==> config.mk <==
export PLATFORM = asap7
export DESIGN_NAME = mem_arbiter
export DESIGN_NICKNAME = d
export VERILOG_FILES = /design/src/rtl/mem_arb_pkg.sv /design/src/rtl/mem_arbiter_rr_select.sv /design/src/rtl/mem_arbiter.sv
export SDC_FILE = /design/constraint.sdc
export NUM_CORES = 1
export LEC_CHECK = 0
export BUFFER_PORTS_ARGS = -buffer_cell BUFx3_ASAP7_75t_R
export CAP_MARGIN = 20
export CORE_MARGIN = 1
export CORE_UTILIZATION = 42
export CORNER = BC
export DETAILED_ROUTE_END_ITERATION = 16
export GPL_ROUTABILITY_DRIVEN = 0
export PLACE_DENSITY = 0.81
export SLEW_MARGIN = 0
export SYNTH_ARGS = -nofsm -noshare
export SYNTH_HDL_FRONTEND = slang
export SYNTH_SLANG_ARGS = --single-unit
export TNS_END_PERCENT = 10
==> constraint.sdc <==
# times in ps, capacitances in fF
create_clock -name clk -period 190 [get_ports clk]
set_input_delay 0 -clock clk [delete_from_list [all_inputs] [get_ports clk]]
set_output_delay 0 -clock clk [all_outputs]
set_load 3 [all_outputs]
==> src/rtl/mem_arb_pkg.sv <==
// Shared types and helpers for the shared data-memory arbiter.
// Latency: none (types, constants and a pure function only).
// Backpressure: not applicable.
package mem_arb_pkg;

  // Widest requester vector rr_pick can handle; instantiations use NUM_CORES <= CORES_MAX.
  localparam int CORES_MAX = 16;
  localparam int IDX_W     = $clog2(CORES_MAX);

  typedef enum logic [1:0] {
    IDLE = 2'd0,
    BUSY = 2'd1,
    DONE = 2'd2,
    ERR  = 2'd3
  } arb_state_e;

  typedef struct packed {
    logic             vld;
    logic [IDX_W-1:0] idx;
  } pick_t;

  // First set bit of req at or above ptr, wrapping modulo n (n = active requester count).
  // Scanning offsets from high to low lets the smallest offset win without a break.
  function automatic pick_t rr_pick(input logic [CORES_MAX-1:0] req,
                                    input logic [IDX_W-1:0]     ptr,
                                    input int                   n);
    pick_t p;
    int    k;
    p = '0;
    for (int i = CORES_MAX - 1; i >= 0; i--) begin
      if (i < n) begin
        k = (int'(ptr) + i) % n;
        if (req[k[IDX_W-1:0]]) begin
          p.vld = 1'b1;
          p.idx = k[IDX_W-1:0];
        end
      end
    end
    return p;
  endfunction

endpackage

==> src/rtl/mem_arbiter_rr_select.sv <==
// Rotating-priority encoder: picks the first requester at or above ptr, wrapping.
// Latency: purely combinational.
// Backpressure: none; the caller decides when to consume the pick.
// Ports: req (per-core requests), ptr (starting index),
//        gnt_vld (any request present), gnt_idx (selected core).
module mem_arbiter_rr_select
  import mem_arb_pkg::*;
#(
  parameter int NUM_CORES = 4
) (
  input  logic [NUM_CORES-1:0]         req,
  input  logic [$clog2(NUM_CORES)-1:0] ptr,
  output logic                         gnt_vld,
  output logic [$clog2(NUM_CORES)-1:0] gnt_idx
);

  localparam int GW = $clog2(NUM_CORES);

  logic [CORES_MAX-1:0] req_ext;
  pick_t                pick;

  assign req_ext = CORES_MAX'(req);
  assign pick    = rr_pick(req_ext, IDX_W'(ptr), NUM_CORES);
  assign gnt_vld = pick.vld;
  assign gnt_idx = GW'(pick.idx);

endmodule

==> src/rtl/mem_arbiter.sv <==
// Round-robin arbiter sharing one data-memory port between NUM_CORES cores.
// Latency: grant->mem_req 1 cycle; done/err pulse 1 cycle after mem_ready/timeout; 3 cycles min per transfer.
// Backpressure: waiting cores are frozen via core_stall; memory waits handled by mem_ready with timeout abort.
// Ports: core_req/we/addr/wdata in from cores; core_stall/done/err/rdata back to cores;
//        mem_req/we/addr/wdata out to memory controller; mem_rdata/mem_ready back from it.
module mem_arbiter
  import mem_arb_pkg::*;
#(
  parameter int NUM_CORES = 4,
  parameter int WIDTH     = 32,
  parameter int ADDR_W    = 32,
  parameter int TIMEOUT   = 255
) (
  input  logic                        clk,
  input  logic                        rst_n,
  input  logic [NUM_CORES-1:0]        core_req,
  input  logic [NUM_CORES-1:0]        core_we,
  input  logic [NUM_CORES*ADDR_W-1:0] core_addr,
  input  logic [NUM_CORES*WIDTH-1:0]  core_wdata,
  output logic [NUM_CORES-1:0]        core_stall,
  output logic [NUM_CORES-1:0]        core_done,
  output logic [NUM_CORES-1:0]        core_err,
  output logic [WIDTH-1:0]            core_rdata,
  output logic                        mem_req,
  output logic                        mem_we,
  output logic [ADDR_W-1:0]           mem_addr,
  output logic [WIDTH-1:0]            mem_wdata,
  input  logic [WIDTH-1:0]            mem_rdata,
  input  logic                        mem_ready
);

  localparam int GW    = $clog2(NUM_CORES);
  localparam int CNT_W = $clog2(TIMEOUT + 1);

  arb_state_e        state_q, state_d;
  logic [GW-1:0]     rr_ptr_q, rr_ptr_d;
  logic [GW-1:0]     gnt_idx_q, gnt_idx_d;
  logic [CNT_W-1:0]  cnt_q, cnt_d;
  logic              mem_req_q, mem_req_d;
  logic              mem_we_q, mem_we_d;
  logic [ADDR_W-1:0] mem_addr_q, mem_addr_d;
  logic [WIDTH-1:0]  mem_wdata_q, mem_wdata_d;
  logic [WIDTH-1:0]  rdata_q, rdata_d;

  logic              sel_vld;
  logic [GW-1:0]     sel_idx;
  logic              sel_we;
  logic [ADDR_W-1:0] sel_addr;
  logic [WIDTH-1:0]  sel_wdata;

  mem_arbiter_rr_select #(.NUM_CORES(NUM_CORES)) u_sel (
    .req     (core_req),
    .ptr     (rr_ptr_q),
    .gnt_vld (sel_vld),
    .gnt_idx (sel_idx)
  );

  // Steer the selected core's request fields toward the mem_* registers.
  always_comb begin
    sel_we    = 1'b0;
    sel_addr  = '0;
    sel_wdata = '0;
    for (int i = 0; i < NUM_CORES; i++) begin
      if (sel_idx == GW'(i)) begin
        sel_we    = core_we[i];
        sel_addr  = core_addr[i*ADDR_W +: ADDR_W];
        sel_wdata = core_wdata[i*WIDTH +: WIDTH];
      end
    end
  end

  always_comb begin
    state_d     = state_q;
    rr_ptr_d    = rr_ptr_q;
    gnt_idx_d   = gnt_idx_q;
    cnt_d       = cnt_q;
    mem_req_d   = mem_req_q;
    mem_we_d    = mem_we_q;
    mem_addr_d  = mem_addr_q;
    mem_wdata_d = mem_wdata_q;
    rdata_d     = rdata_q;
    unique case (state_q)
      IDLE: begin
        if (sel_vld) begin
          gnt_idx_d   = sel_idx;
          mem_we_d    = sel_we;
          mem_addr_d  = sel_addr;
          mem_wdata_d = sel_wdata;
          mem_req_d   = 1'b1;
          cnt_d       = '0;
          state_d     = BUSY;
        end
      end
      BUSY: begin
        // Store completions also capture mem_rdata; the value is simply unused by the core.
        if (mem_ready) begin
          rdata_d   = mem_rdata;
          mem_req_d = 1'b0;
          state_d   = DONE;
        end else if (cnt_q == CNT_W'(TIMEOUT - 1)) begin
          mem_req_d = 1'b0;
          state_d   = ERR;
        end else begin
          cnt_d = cnt_q + 1'b1;
        end
      end
      DONE, ERR: begin
        // NUM_CORES is a power of two, so the natural GW-bit wrap is the modulo.
        rr_ptr_d = gnt_idx_q + 1'b1;
        state_d  = IDLE;
      end
      default: state_d = IDLE;
    endcase
  end

  always_ff @(posedge clk) begin
    if (!rst_n) begin
      state_q     <= IDLE;
      rr_ptr_q    <= '0;
      gnt_idx_q   <= '0;
      cnt_q       <= '0;
      mem_req_q   <= 1'b0;
      mem_we_q    <= 1'b0;
      mem_addr_q  <= '0;
      mem_wdata_q <= '0;
      rdata_q     <= '0;
    end else begin
      state_q     <= state_d;
      rr_ptr_q    <= rr_ptr_d;
      gnt_idx_q   <= gnt_idx_d;
      cnt_q       <= cnt_d;
      mem_req_q   <= mem_req_d;
      mem_we_q    <= mem_we_d;
      mem_addr_q  <= mem_addr_d;
      mem_wdata_q <= mem_wdata_d;
      rdata_q     <= rdata_d;
    end
  end

  // DONE/ERR last exactly one cycle, so decoding the state gives single-cycle pulses.
  always_comb begin
    core_done = '0;
    core_err  = '0;
    if (state_q == DONE) core_done[gnt_idx_q] = 1'b1;
    if (state_q == ERR)  core_err[gnt_idx_q]  = 1'b1;
  end

  // Stall follows the live request so a core that drops its request is released at once.
  assign core_stall = core_req & ~core_done & ~core_err;

  assign core_rdata = rdata_q;
  assign mem_req    = mem_req_q;
  assign mem_we     = mem_we_q;
  assign mem_addr   = mem_addr_q;
  assign mem_wdata  = mem_wdata_q;

endmodule

* After elaboration in Yosys (flattened, before gate mapping)
Cells that the tools add are included.
** Word-level totals
- Register bits :: 112
- Latch bits :: 0
- Bits in writable memories :: 0
- Bits in read-only memories :: 0
- Output and inout port bits :: 110
- Memories kept :: 0
** Operators by class
- Add/subtract/negate cells :: 5
- Multiply operators :: 0
- Div/mod/pow operators :: 0
- Order comparisons :: 6
- Equality and inequality tests :: 11
- Shift-type cells :: 0
- Multiplexer cells :: 40
- Bitwise operators :: 7
- Reductions and logical operators :: 13
** Operator list (count)
- two-way mux 32 bit :: 8
- two-way mux 8 bit :: 3
- two-way mux 5 bit :: 4
- one-hot mux 8 bit (2 select lines) :: 1
- less-than comparator 4 x 5 -> 1 bit (second input constant) :: 3
- two-way mux 1 bit :: 12
- binary-select mux 1 bit (select 3 bit) :: 3
- adder 8 x 1 -> 8 bit (second input constant) :: 1
- AND 4 bit :: 2
- == test 2 bit (second input constant) :: 4
- == test 8 bit (second input constant) :: 1
- two-way mux 4 bit :: 2
- NOT 4 bit :: 2
- OR reduction 2 bit :: 4
- two-way mux 2 bit :: 3
- one-hot mux 2 bit (3 select lines) :: 1
- AND reduction 2 bit :: 3
- less-than comparator 2 x 5 -> 1 bit (second input constant) :: 1
- adder 2 x 1 -> 2 bit (second input constant) :: 2
- adder 2 bit (second input constant) :: 2
- == test 2 x 1 -> 1 bit (second input constant) :: 2
- logical NOT 2 bit :: 2
- inequality test 2 bit (second input constant) :: 2
- AND reduction 4 bit :: 1
- other kinds (11) :: 13

* Depth between registers and ports, before layout
Gate-level depths: netlist (run 1).
- Depth in word-level cells :: 14
- Gate-level depth with buffers :: 8
- Gate-level depth less buffers :: 5

* Cells and area by module
A second synthesis (run 1) with hierarchy kept.
** Unflattened totals
- Cell total of the unflattened synthesis :: 830
- Area total of the unflattened synthesis :: 98.255 um^2
** Modules (own cells, without submodules)
- mem_arbiter :: times used 1, cells each 816, area each 96.986 um^2
- mem_arbiter_rr_select :: times used 1, cells each 14, area each 1.268 um^2

* Worst setup path after synthesis (run 1)
Ideal clock, no wire load.
- Kind :: register -> register
- Start point :: reg rr_ptr_q[1]
- End point :: reg mem_wdata_q[8], in the netlist mem_wdata[8]
- Library setup time :: 15.0 ps
- Arrival time :: 194.3 ps
- Required time :: 175.0 ps
- Path slack :: -19.3 ps
- Stages on the path, launching flop included :: 9
- Path buffers :: 3
- Cells stage by stage :: DFFHQNx1 BUFx3 AND3x1 AO221x1 BUFx2 BUFx3 OA31x2 OA21x2 OA21x2
** Between the ends
- Longest elaborated chain between the ends :: 14
- Elaborated cells between the ends (all ways) :: 30
- Those cells by class :: add/sub: 3; eq/ne: 3; mux: 16; bitwise: 3; reduce/logical: 5
** RTL lines
- from (decl) :: RTL line mem_arbiter.sv:36 : logic [GW-1:0] rr_ptr_q, rr_ptr_d;
- from (signal assigned) :: RTL line mem_arbiter.sv:129 : rr_ptr_q <= rr_ptr_d;
- adder 2 bit :: RTL line mem_arb_pkg.sv:32 : k = (int'(ptr) + i) % n;
- OR reduction 2 bit (no line)
- AND 1 bit (no line)
- binary-select mux 1 bit (select 3 bit) :: RTL line mem_arb_pkg.sv:33 : if (req[k[IDX_W-1:0]]) begin
- two-way mux 1 bit (not written as such) :: RTL line mem_arb_pkg.sv:33
- two-way mux 5 bit (3 in series) :: RTL line mem_arb_pkg.sv:33
- two-way mux 5 bit (*) :: RTL line mem_arb_pkg.sv:33
- logical NOT 2 bit :: RTL line mem_arbiter.sv:64 : if (sel_idx == GW'(i)) begin
- two-way mux 32 bit (4 in series) :: RTL line mem_arbiter.sv:64
- to (signal assigned) :: RTL line mem_arbiter.sv:135 : mem_wdata_q <= mem_wdata_d;
- to (decl) :: RTL line mem_arbiter.sv:42 : logic [WIDTH-1:0] mem_wdata_q, mem_wdata_d;
Every way passes the cells marked *; elsewhere a longest branch is shown, timed or not. The select of a mux whose other input is x is not followed.
A chain may end at the register's enable or synchronous reset.

* Worst setup path after layout (run 1)
- Start point :: reg rr_ptr_q[1]
- End point :: reg mem_wdata_q[6], in the netlist mem_wdata[6]
The elaborated chain is that of the path after synthesis.

==> results.py, run 1 <==
metrics = {
    "status": {
        "status": "finished, violations left",
        "violations": "negative hold slack, negative setup slack",
    },
    "logic_synthesis": {
        "synth-async-reset-ratio_pct": 0,
        "ys_seq_elements": 112,
        "syn_inst": 704,
        "yosys.cell_types.count": 33,
        "syn_area_per_cell_um2": 0.131,
        "synthTopCellsByArea": "DFFHQNx1 (36%), AO222x2 (9.3%), AO221x1 (7.1%)",
        "synth_ff_type": "DFFHQNx1",
        "synth.top_cells.by_count": "INVx1 (113), DFFHQNx1 (112), BUFx2 (57), OA21x2 (57), OA211x2 (55)",
        "ys_warn_count": 1,
        "yosys.area.top_type": "DFFHQNx1",
        "ys_seq_area_share_pct": 35.5,
        "synthesis.nets": 1003,
        "yosysTopAreaCellShare_pct": 35.5,
        "netlist_area_um2": 91.9,
        "synth.most_common_cell": "INVx1",
    },
    "critical_path": {
        "crit_family": "compound AO/OA/AOI/OAI gates",
        "cp.arrival_ps": 256,
        "cpPeakStageDelay_ps": 56,
        "crit_type": "flip-flop to flip-flop",
        "path_max_fanout": 12,
        "slowest_stage": "DFFHQNx2",
        "crit_required_ps": 242,
        "path_buf_inv": 2,
        "path_cells": "BUFx3, AND3x1, OR3x2, BUFx6f, AO221x1, AO222x2",
        "endpoint_kind": "flip-flop",
        "cp-start-kind": "flip-flop",
    },
    "sta": {
        "fin_ws_ps": -13.4,
        "fmax_mhz": 4920,
        "max_slew_margin_pct": 72.7,
        "rsz0062_at_grt": "yes",
        "setup_violations": 62,
        "holdWs_ps": -14.7,
        "tightest_slew_ps": 87.2,
        "period_minus_slack_ps": 203,
        "fin_crit_sh_pct": 107,
        "drv_slew": 0,
        "clock_skew_ps": 3.83,
        "hold_violations": 54,
    },
    "routing": {
        "post_drt_via_cell_ratio": 7.17,
        "vias": 12600,
        "ant_nets": 0,
        "drt_iter0_drc": 310,
        "route.detailed.drc": 0,
        "wl_per_cell_um": 2.56,
        "first_pass_iters": 5,
        "drt-total-wl_mm": 4.48,
    },
    "pwr": {
        "clock_power_share_pct": 18.0,
        "total_power_mw": 2.96,
        "p_switching_uw": 955,
        "irDropWorstVdd_v": 0.00670,
        "powerDensity_mw_per_mm2": 17200,
        "p_comb_share_pct": 45.4,
        "seq_power_share_pct": 36.6,
        "switching_share_pct": 32.3,
        "intPower_mw": 2.00,
        "p_leak_nw": 110,
    },
    "global_routing": {
        "grt_max_degree": 51,
        "grt_pass1_wl_mm": 5.09,
        "grt_usage_pct": 14.2,
        "grt_pass1_vias": 9956,
        "overflow": 0,
    },
    "clock_tree": {
        "htree_levels": 3,
        "cts_sinks": 112,
        "cts_buffers": 9,
        "clockBufferDepth": 2,
        "clock_latency_ps": 51,
        "ctsRootBufferMaster": "BUFx4",
        "tritoncts": "done",
        "path_clk_slew_ps": 28,
    },
    "place": {
        "placed_cells": 1197,
        "io_buffers": 408,
        "dp_hpwl_mm": 2.46,
    },
    "floorplan": {
        "die_w_um": 16.8,
        "die_area_um2": 282,
        "die_y_um": 16.8,
        "core_um2": 215,
        "start_util_pct": 42.8,
        "rows": 54,
        "io-pin-count": 409,
    },
    "hold_path": {
        "hp-class": "input port to flip-flop",
    },
    "final_layout": {
        "fillers": 770,
        "syn2layout_area_growth_pct": 87.1,
        "nets": 1939,
        "instances_no_fill": 1753,
        "multi_input_area_um2": 48.8,
        "diodes": 0,
        "register_area_um2": 32.7,
        "drive_above_1_share_pct": 75.8,
    },
    "run": {
        "cap_violations": 0,
    },
}
==> timing repair <==
action | 4_1_cts | 5_1_grt
pin swaps | 3 | 3
gates resized for setup | 2 | 17
setup endpoints to repair | 64 | 69
endpoints found under the hold margin | 107 | 75
gates cloned | 0 | 2
setup buffers | 1 | 0
hold buffers | 244 | 293
==> sequential cells by signal, summed over array words and instances, names as in the netlist, 2 cells and up <==
name / flops
cnt_q: 8
core_rdata: 32
gnt_idx_q: 2
mem_addr: 32
mem_wdata: 32
rr_ptr_q: 2
state_q: 2
==> logic make-up (layout without fill, tap and decap cells) <==
kind of cell | Yosys count | in the layout | share of synthesized area [%]
flip-flops | 112 | 112 | 35.5
buffers and inverters | 185 | 1126 | 11.6
AND/OR/NAND/NOR | 125 | 125 | 12.3
XOR/XNOR | 2 | 2 | 0.349
AO/OA/AOI/OAI | 280 | 280 | 40.3
==> power by group through the flow <==
| stage | combinational, mW | sequential, mW | clock [mW] |
|---|---|---|---|
| floorplan | 0.635 | 1.10 | 0 |
| global placement | 1.02 | 1.11 | 0 |
| detailed placement | 1.03 | 1.11 | 0 |
| CTS | 1.15 | 1.08 | 0.518 |
| global route | 1.37 | 1.09 | 0.543 |
| finish | 1.34 | 1.08 | 0.531 |
==> final cells by class <==
class | instances | area share (%)
timing repair buffer | 997 | 46.9
clock buffer | 12 | 0.780
sequential | 112 | 19.0
tap | 108 | 1.83
clock inverter | 4 | 0.254
multi-input combinational | 407 | 28.3
inverter | 113 | 2.88
==> stage by stage <==
stage	util (%)	hold slack, ps	worst slack [ps]	instance area (um2)	setup TNS [ps]
2_1_floorplan	-	7.15	-5.58	92.6	-144
6_report	80.0	-14.7	-13.4	172	-398
4_1_cts	69.8	-25.8	-3.44	150	-111
5_1_grt	80.0	-16.9	-16.1	172	-600
3_3_place_gp	60.7	18.1	-9.13	130	-446
3_5_place_dp	60.7	18.2	-13.2	130	-559
==> cell usage in the layout (no fill, tap or decap), types with 3 or more instances in the layout <==
| cell | n |
|---|---|
| AOI21x1 | 3 |
| AO32x1 | 22 |
| BUFx2 | 538 |
| AO221x1 | 44 |
| AO21x1 | 26 |
| OA21x2 | 57 |
| OA211x2 | 55 |
| AND3x1 | 13 |
| OR2x2 | 5 |
| NOR2x1 | 11 |
| DFFHQNx2 | 4 |
| AND2x2 | 35 |
| OR3x1 | 4 |
| BUFx6f | 21 |
| INVx1 | 112 |
| OA31x2 | 16 |
| AND4x1 | 5 |
| NAND2x1 | 41 |
| BUFx3 | 438 |
| BUFx4 | 9 |
| DFFHQNx1 | 108 |
| AO222x2 | 49 |
==> per-layer routing <==
layer  up-vias  wire length [um]  GRT usage [%]
M2        6169              1150           28.1
M3        1460              2240           27.9
M4         450               631           5.99
M1        4479                 -              -
M7           -                 4              0
M6           2                 0              0
M5           4               447           7.61
==> worst paths after layout <==
path         slack, ps     startpoint            to  depth (start not counted)
max                -13    rr_ptr_q[1]  mem_wdata[6]                          6
min                -15  core_addr[64]   mem_addr[0]                          4
max reg2reg        -13    rr_ptr_q[1]  mem_wdata[6]                          6
min reg2reg         43       cnt_q[6]      cnt_q[6]                          1
==> worst min-delay path, delay by kind of cell <==
family / cells / cell delay, ps
buf+inv: 3 / 34
compound gates: 1 / 17
Note: power is estimated with default switching activity, not from simulation.
==> run 2, diff against run 1 <==
--- a/config.mk
+++ b/config.mk
@@ -5,14 +5,15 @@
 export SDC_FILE = /design/constraint.sdc
 export NUM_CORES = 1
 export LEC_CHECK = 0
+export ABC_AREA = 1
 export BUFFER_PORTS_ARGS = -buffer_cell BUFx3_ASAP7_75t_R
 export CAP_MARGIN = 20
 export CORE_MARGIN = 1
-export CORE_UTILIZATION = 42
+export CORE_UTILIZATION = 46
 export CORNER = BC
 export DETAILED_ROUTE_END_ITERATION = 16
 export GPL_ROUTABILITY_DRIVEN = 0
-export PLACE_DENSITY = 0.81
+export PLACE_DENSITY = 0.82
 export SLEW_MARGIN = 0
 export SYNTH_ARGS = -nofsm -noshare
 export SYNTH_HDL_FRONTEND = slang
==> run 2 against run 1 <==
  * The flow still finishes with violations (negative hold slack, negative setup slack)
  * Design area is 34% higher
  * Core utilization up 7.2 points
  * Fmax fell by 29%
  * Synthesized cell count increased by 53%
  * Sequential share of layout area down 4.8 points
  * Combinational power increased by 100%
  * Via count rose by 33%
  * Clock power up 11%
  * Setup slack lost 83 ps
  * Critical path depth is 8 higher
  * Critical endpoint is now mem_wdata[21]
  * Largest cell class unchanged
==> results.py, run 2 <==
metrics = {
    "logic_synthesis": {
        "syn_inst": 1078,
        "ys_seq_elements": 112,
        "ys_warn_count": 1,
        "synthTopCellsByArea": "DFFHQNx1 (27%), NAND2x1 (20%), NAND3x1 (14%)",
        "yosysTopAreaCellShare_pct": 26.6,
        "yosys.area.top_type": "DFFHQNx1",
        "synth.most_common_cell": "NAND2x1",
        "synthesis.nets": 1377,
        "yosys.cell_types.count": 31,
        "netlist_area_um2": 123,
        "synth.top_cells.by_count": "NAND2x1 (283), INVx1 (209), DFFHQNx1 (112)",
        "syn_area_per_cell_um2": 0.114,
        "ys_seq_area_share_pct": 26.6,
        "synth-async-reset-ratio_pct": 0,
        "synth_ff_type": "DFFHQNx1",
    },
    "final_layout": {
        "instances_no_fill": 2425,
        "final_cell_area_um2": 230,
        "final_core_util_pct": 87.2,
        "nets": 2599,
        "final_cell_mix": "BUFx2 (743), BUFx3 (473), NAND2x1 (272)",
        "layout_commonest_cell": "BUFx2",
        "fillers": 679,
        "syn2layout_area_growth_pct": 87.3,
        "drive_above_1_share_pct": 59.7,
        "diodes": 0,
    },
    "hold_path": {
        "hp-class": "input port to flip-flop",
        "hp-start": "core_addr[100]",
        "holdPathStages": 5,
        "holdPathEnd": "mem_addr[4]",
    },
    "routing": {
        "first_pass_iters": 6,
        "post_drt_via_cell_ratio": 6.87,
        "wl_m4_um": 947,
        "dr_wl_m3_mm": 3.22,
        "drt-total-wl_mm": 6.44,
        "wl_m2_mm": 1.66,
        "highest_layer": "M7",
        "drt_iter0_drc": 307,
        "route.detailed.drc": 0,
        "wl_per_cell_um": 2.65,
        "ant_nets": 0,
        "vias": 16700,
    },
    "pwr": {
        "powerDensity_mw_per_mm2": 19500,
        "total_power_mw": 4.49,
        "irDropWorstVdd_v": 0.00950,
        "p_leak_nw": 153,
    },
    "sta": {
        "tightest_slew_ps": 76.1,
        "setup_tns_ps": -6332,
        "hold_violations": 19,
        "holdWs_ps": -17.8,
        "fin_crit_sh_pct": 150,
        "clock_skew_ps": 7.72,
        "setup_violations": 84,
        "rsz0062_at_grt": "yes",
        "fmax_mhz": 3500,
        "max_slew_margin_pct": 76.2,
        "fin_ws_ps": -95.9,
        "drv_slew": 0,
        "period_minus_slack_ps": 286,
    },
    "clock_tree": {
        "clock_latency_ps": 57,
        "cts_buffers": 9,
        "ctsRootBufferMaster": "BUFx4",
        "htree_levels": 3,
        "path_clk_slew_ps": 30,
        "cts_sinks": 112,
        "clockBufferDepth": 2,
        "tritoncts": "done",
    },
    "critical_path": {
        "path_max_fanout": 9,
        "crit_path_start": "rr_ptr_q[0]",
        "crit_required_ps": 235,
        "r2r_cells": 14,
        "cp-start-kind": "flip-flop",
        "r2r_start": "rr_ptr_q[0]",
        "r2r_end": "mem_wdata[21]",
        "r2r_slack_ps": -96,
        "cp.arrival_ps": 330,
        "crit_type": "flip-flop to flip-flop",
        "endpoint_kind": "flip-flop",
    },
    "place": {
        "dp_hpwl_mm": 3.03,
        "placed_cells": 1658,
        "io_buffers": 408,
        "dpl_worst_slack_ps": -75.9,
        "place_area_um2": 170,
    },
    "status": {
        "violations": "negative hold slack, negative setup slack",
        "status": "finished, violations left",
    },
    "global_routing": {
        "grt_max_degree": 39,
        "grt_usage_pct": 16.1,
        "grt_pass1_wl_mm": 6.91,
        "grt_pass1_vias": 13100,
        "overflow": 0,
    },
    "run": {
        "cap_violations": 0,
    },
    "floorplan": {
        "rows": 60,
        "die_y_um": 18.3,
        "core_um2": 264,
        "die_area_um2": 337,
        "start_util_pct": 46.5,
        "io-pin-count": 409,
        "die_w_um": 18.3,
    },
}
run 2: cell types whose count changed after synthesis, moves of 45 or more:
| cell | delta |
|---|---|
| NAND2x1 | +241 |
| NAND3x1 | +111 |
| OAI21x1 | +55 |
| OA21x2 | -50 |
| INVx1 | +96 |
| AO221x1 | -45 |
| AO222x2 | -49 |
run 2: worst max-delay path, cell delays in order, from the launching register on:
cell and delay, ps:
DFFHQNx1 48, BUFx3 24, NAND2x1 15, OAI21x1 14, NAND2x1 16, NAND2x1 11, OAI21x1 15, NOR2x1 19
NOR2x2 16, BUFx6f 21, BUFx3 22, NAND3x1 11, NAND2x1 12, OAI21x1 9, NAND2x1 13
run 2: worst max-delay path by stage:
stage | cells after the start | slack [ps] | endpoint
2_1_floorplan | 14 | -70 | mem_wdata[0]
3_3_place_gp | 14 | -70 | mem_we
3_5_place_dp | 14 | -76 | mem_we
4_1_cts | 15 | -68 | mem_wdata[1]
5_1_grt | 15 | -97 | mem_wdata[25]
6_report | 14 | -96 | mem_wdata[21]
run 2: where the power goes:
| group | internal [mW] | total, mW | switching [mW] |
|---|---|---|---|
| Clock | 0.217 | 0.591 | 0.374 |
| Sequential | 1.10 | 1.18 | 0.0781 |
| Combinational | 1.26 | 2.72 | 1.47 |
| Total | 2.58 | 4.49 | 1.92 |
run 2: layout make-up:
cell class	instances	area [um2]	area share (%)
clock buffer	10	1.36	0.589
clock inverter	6	1.09	0.475
inverter	210	9.30	4.04
multi-input combinational	687	76.8	33.4
sequential	112	32.7	14.2
tap	120	3.50	1.52
timing repair buffer	1280	106	45.8
run 2: what timing repair did:
item	in CTS	in global routing
cloned	1	1
gates resized for setup	41	16
endpoints found under the setup margin	86	84
endpoints found under the hold margin	109	84
pin swaps	25	9
setup buffers	6	0
hold buffers	338	405
run 2: kinds of logic after synthesis:
group                     after synthesis  share of synthesized area [%]
AOI/OAI and AO/OA                     199                           19.2
xor gates and xnor gates                3                          0.403
buffers and inverters                 279                           12.3
DFF                                   112                           26.6
and+or+nand+nor                       485                           41.5
run 2: layer usage:
metal | GRT usage, % | up-vias
M1 | - | 5828
M2 | 30.6 | 8303
M3 | 34.5 | 2043
M4 | 7.36 | 474
M5 | 5.68 | 8
M6 | 0 | 6
M7 | 0 | -
==> run 3, diff against run 2 <==
--- a/config.mk
+++ b/config.mk
@@ -9,13 +9,15 @@
 export BUFFER_PORTS_ARGS = -buffer_cell BUFx3_ASAP7_75t_R
 export CAP_MARGIN = 20
 export CORE_MARGIN = 1
-export CORE_UTILIZATION = 46
+export CORE_UTILIZATION = 43
 export CORNER = BC
 export DETAILED_ROUTE_END_ITERATION = 16
 export GPL_ROUTABILITY_DRIVEN = 0
-export PLACE_DENSITY = 0.82
+export PLACE_DENSITY = 0.8
 export SLEW_MARGIN = 0
 export SYNTH_ARGS = -nofsm -noshare
 export SYNTH_HDL_FRONTEND = slang
+export SYNTH_HIERARCHICAL = 1
+export SYNTH_MINIMUM_KEEP_SIZE = 0
 export SYNTH_SLANG_ARGS = --single-unit
 export TNS_END_PERCENT = 10
==> run 3 against run 2 <==
  * The run still ends with negative hold slack, negative setup slack unresolved
  * Synthesized cell count decreased by 24%
  * Final cell count decreased by 18%
  * Clock skew fell by 3.2 ps
  * Routed wire length is 19% lower
  * Die area decreased by 9.7%
  * Clock power fell by 2%
  * Critical path type unchanged
==> results.py, run 3 <==
metrics = {
    "logic_synthesis": {
        "netlist_area_um2": 103,
        "ys_warn_count": 33,
        "synthesis.nets": 1115,
        "synth.most_common_cell": "INVx1",
        "yosysTopAreaCellShare_pct": 31.9,
        "syn_inst": 816,
        "synth_ff_type": "DFFHQNx1",
        "yosys.area.top_type": "DFFHQNx1",
        "syn_area_per_cell_um2": 0.126,
        "synthTopCellsByArea": "DFFHQNx1 (32%), NAND2x1 (11%), OAI21x1 (8.9%)",
        "ys_seq_elements": 112,
        "synth.top_cells.by_count": "INVx1 (127), NAND2x1 (125), DFFHQNx1 (112)",
        "synth-async-reset-ratio_pct": 0,
        "yosys.cell_types.count": 33,
        "ys_seq_area_share_pct": 31.9,
    },
    "final_layout": {
        "final_cell_mix": "BUFx2 (608), BUFx3 (442), NAND2x1 (122)",
        "drive_above_1_share_pct": 64.6,
        "nets": 2168,
        "fillers": 734,
        "layout_commonest_cell": "BUFx2",
        "multi_input_area_um2": 58.6,
        "register_area_um2": 32.7,
        "diodes": 0,
        "syn2layout_area_growth_pct": 90.1,
    },
    "place": {
        "io_buffers": 408,
        "dpl_worst_slack_ps": -78.6,
        "dp_hpwl_mm": 2.68,
    },
    "floorplan": {
        "core_um2": 233,
        "die_area_um2": 304,
        "rows": 56,
        "io-pin-count": 409,
        "die_w_um": 17.4,
        "die_y_um": 17.4,
        "start_util_pct": 44.1,
    },
    "global_routing": {
        "grt_pass1_vias": 10900,
        "grt_max_degree": 35,
        "grt_pass1_wl_mm": 5.69,
        "grt_usage_pct": 14.7,
        "overflow": 0,
    },
    "routing": {
        "ant_nets": 0,
        "wl_m4_um": 811,
        "vias": 13700,
        "post_drt_via_cell_ratio": 6.92,
        "drt_iter0_drc": 267,
        "route.detailed.drc": 0,
        "wl_per_cell_um": 2.61,
        "first_pass_iters": 4,
        "wl_m2_mm": 1.34,
        "drt-total-wl_mm": 5.18,
        "dr_wl_m3_mm": 2.53,
        "highest_layer": "M7",
    },
    "clock_tree": {
        "tritoncts": "done",
        "clock_latency_ps": 52,
        "cts_sinks": 112,
        "ctsRootBufferMaster": "BUFx4",
        "clockBufferDepth": 2,
        "htree_levels": 3,
        "cts_buffers": 9,
        "path_clk_slew_ps": 28,
    },
    "sta": {
        "hold_violations": 64,
        "fin_ws_ps": -82.6,
        "tightest_slew_ps": 66.5,
        "rsz0062_at_grt": "yes",
        "clock_skew_ps": 4.54,
        "holdWs_ps": -21.8,
        "period_minus_slack_ps": 273,
        "fmax_mhz": 3670,
        "max_slew_margin_pct": 79.2,
        "fin_crit_sh_pct": 143,
        "setup_violations": 86,
        "drv_slew": 0,
        "setup_tns_ps": -5514,
    },
    "run": {
        "cap_violations": 0,
    },
    "critical_path": {
        "crit_required_ps": 231,
        "r2r_cells": 15,
        "cp-start-kind": "flip-flop",
        "path_max_fanout": 15,
        "cp.arrival_ps": 314,
        "endpoint_kind": "flip-flop",
        "r2r_slack_ps": -83,
        "crit_type": "flip-flop to flip-flop",
    },
    "pwr": {
        "p_leak_nw": 128,
        "irDropWorstVdd_v": 0.00784,
        "powerDensity_mw_per_mm2": 21600,
    },
    "status": {
        "status": "finished, violations left",
        "violations": "negative hold slack, negative setup slack",
    },
    "hold_path": {
        "holdPathStages": 4,
        "hp-class": "input port to flip-flop",
    },
}
run 3: through the flow:
| stage | total power [mW] | cell area [um2] | util, % | cells |
|---|---|---|---|---|
| final | 4.20 | 195 | 83.7 | 1985 |
| after global routing | 4.27 | 195 | 83.7 | 1985 |
| after CTS | 3.87 | 169 | 72.6 | 1645 |
| after detailed placement | 3.11 | 143 | 61.7 | 1349 |
| after global placement | 3.10 | 143 | 61.7 | 1349 |
| after floorplan | 2.53 | 104 | - | 816 |
run 3: worst max-delay path, stage by stage (launching register included):
cell and delay (ps):
DFFHQNx1 43, INVx2 14, BUFx3 17, NAND2x1 13, NAND2x1 12, NAND2x1 16
NAND2x1 9, AOI21x1 10, NAND2x1 11, NAND2x2 12, BUFx6f 16, AND2x4 18
INVx8 12, BUFx12f 18, AND3x1 18, OAI22x1 10
run 3: metal layers:
metal	global-route usage (%)	vias to the layer above
M5	5.28	2
M1	-	4873
M6	0	2
M3	30.3	1557
M2	28.4	6883
M4	7.87	418
M7	0	-
run 3: area by class of cell:
cell class	instances	area share [%]
clock buffers	12	0.876
clock inverters	3	0.284
inverters	132	3.17
multi-input cells	513	30.1
flip-flops and latches	112	16.8
well taps	112	1.68
repair buffers	1101	47.2
run 3: logic make-up after synthesis:
logic type             count (synthesis)  synth area share (%)
AO/OA/AOI/OAI                        284                  35.8
AND/OR/NAND/NOR                      224                  20.0
buffers and inverters                192                  11.7
flip-flops                           112                  31.9
XOR/XNOR                               4                 0.640
run 3: what timing repair did:
| action | in CTS | in global routing |
|---|---|---|
| setup buffers | 2 | 1 |
| endpoints found under the setup margin | 83 | 101 |
| hold buffers | 275 | 332 |
| hold endpoints to repair | 108 | 82 |
| pin swaps | 6 | 17 |
| cloned | 4 | 7 |
| resized for setup | 67 | 24 |
run 3: path summary, 6_finish.rpt:
kind,startpoint,to
worst max register to register,rr_ptr_q[0],mem_wdata[13]
worst max-delay path,rr_ptr_q[0],mem_wdata[13]
worst min register to register,mem_wdata[22],mem_wdata[22]
worst min-delay path,core_addr[63],mem_addr[31]
run 3: where the power goes:
| group | internal (mW) | total [mW] | switching (mW) |
|---|---|---|---|
| clock network | 0.248 | 0.582 | 0.334 |
| registers | 1.13 | 1.25 | 0.125 |
| logic | 1.17 | 2.37 | 1.20 |
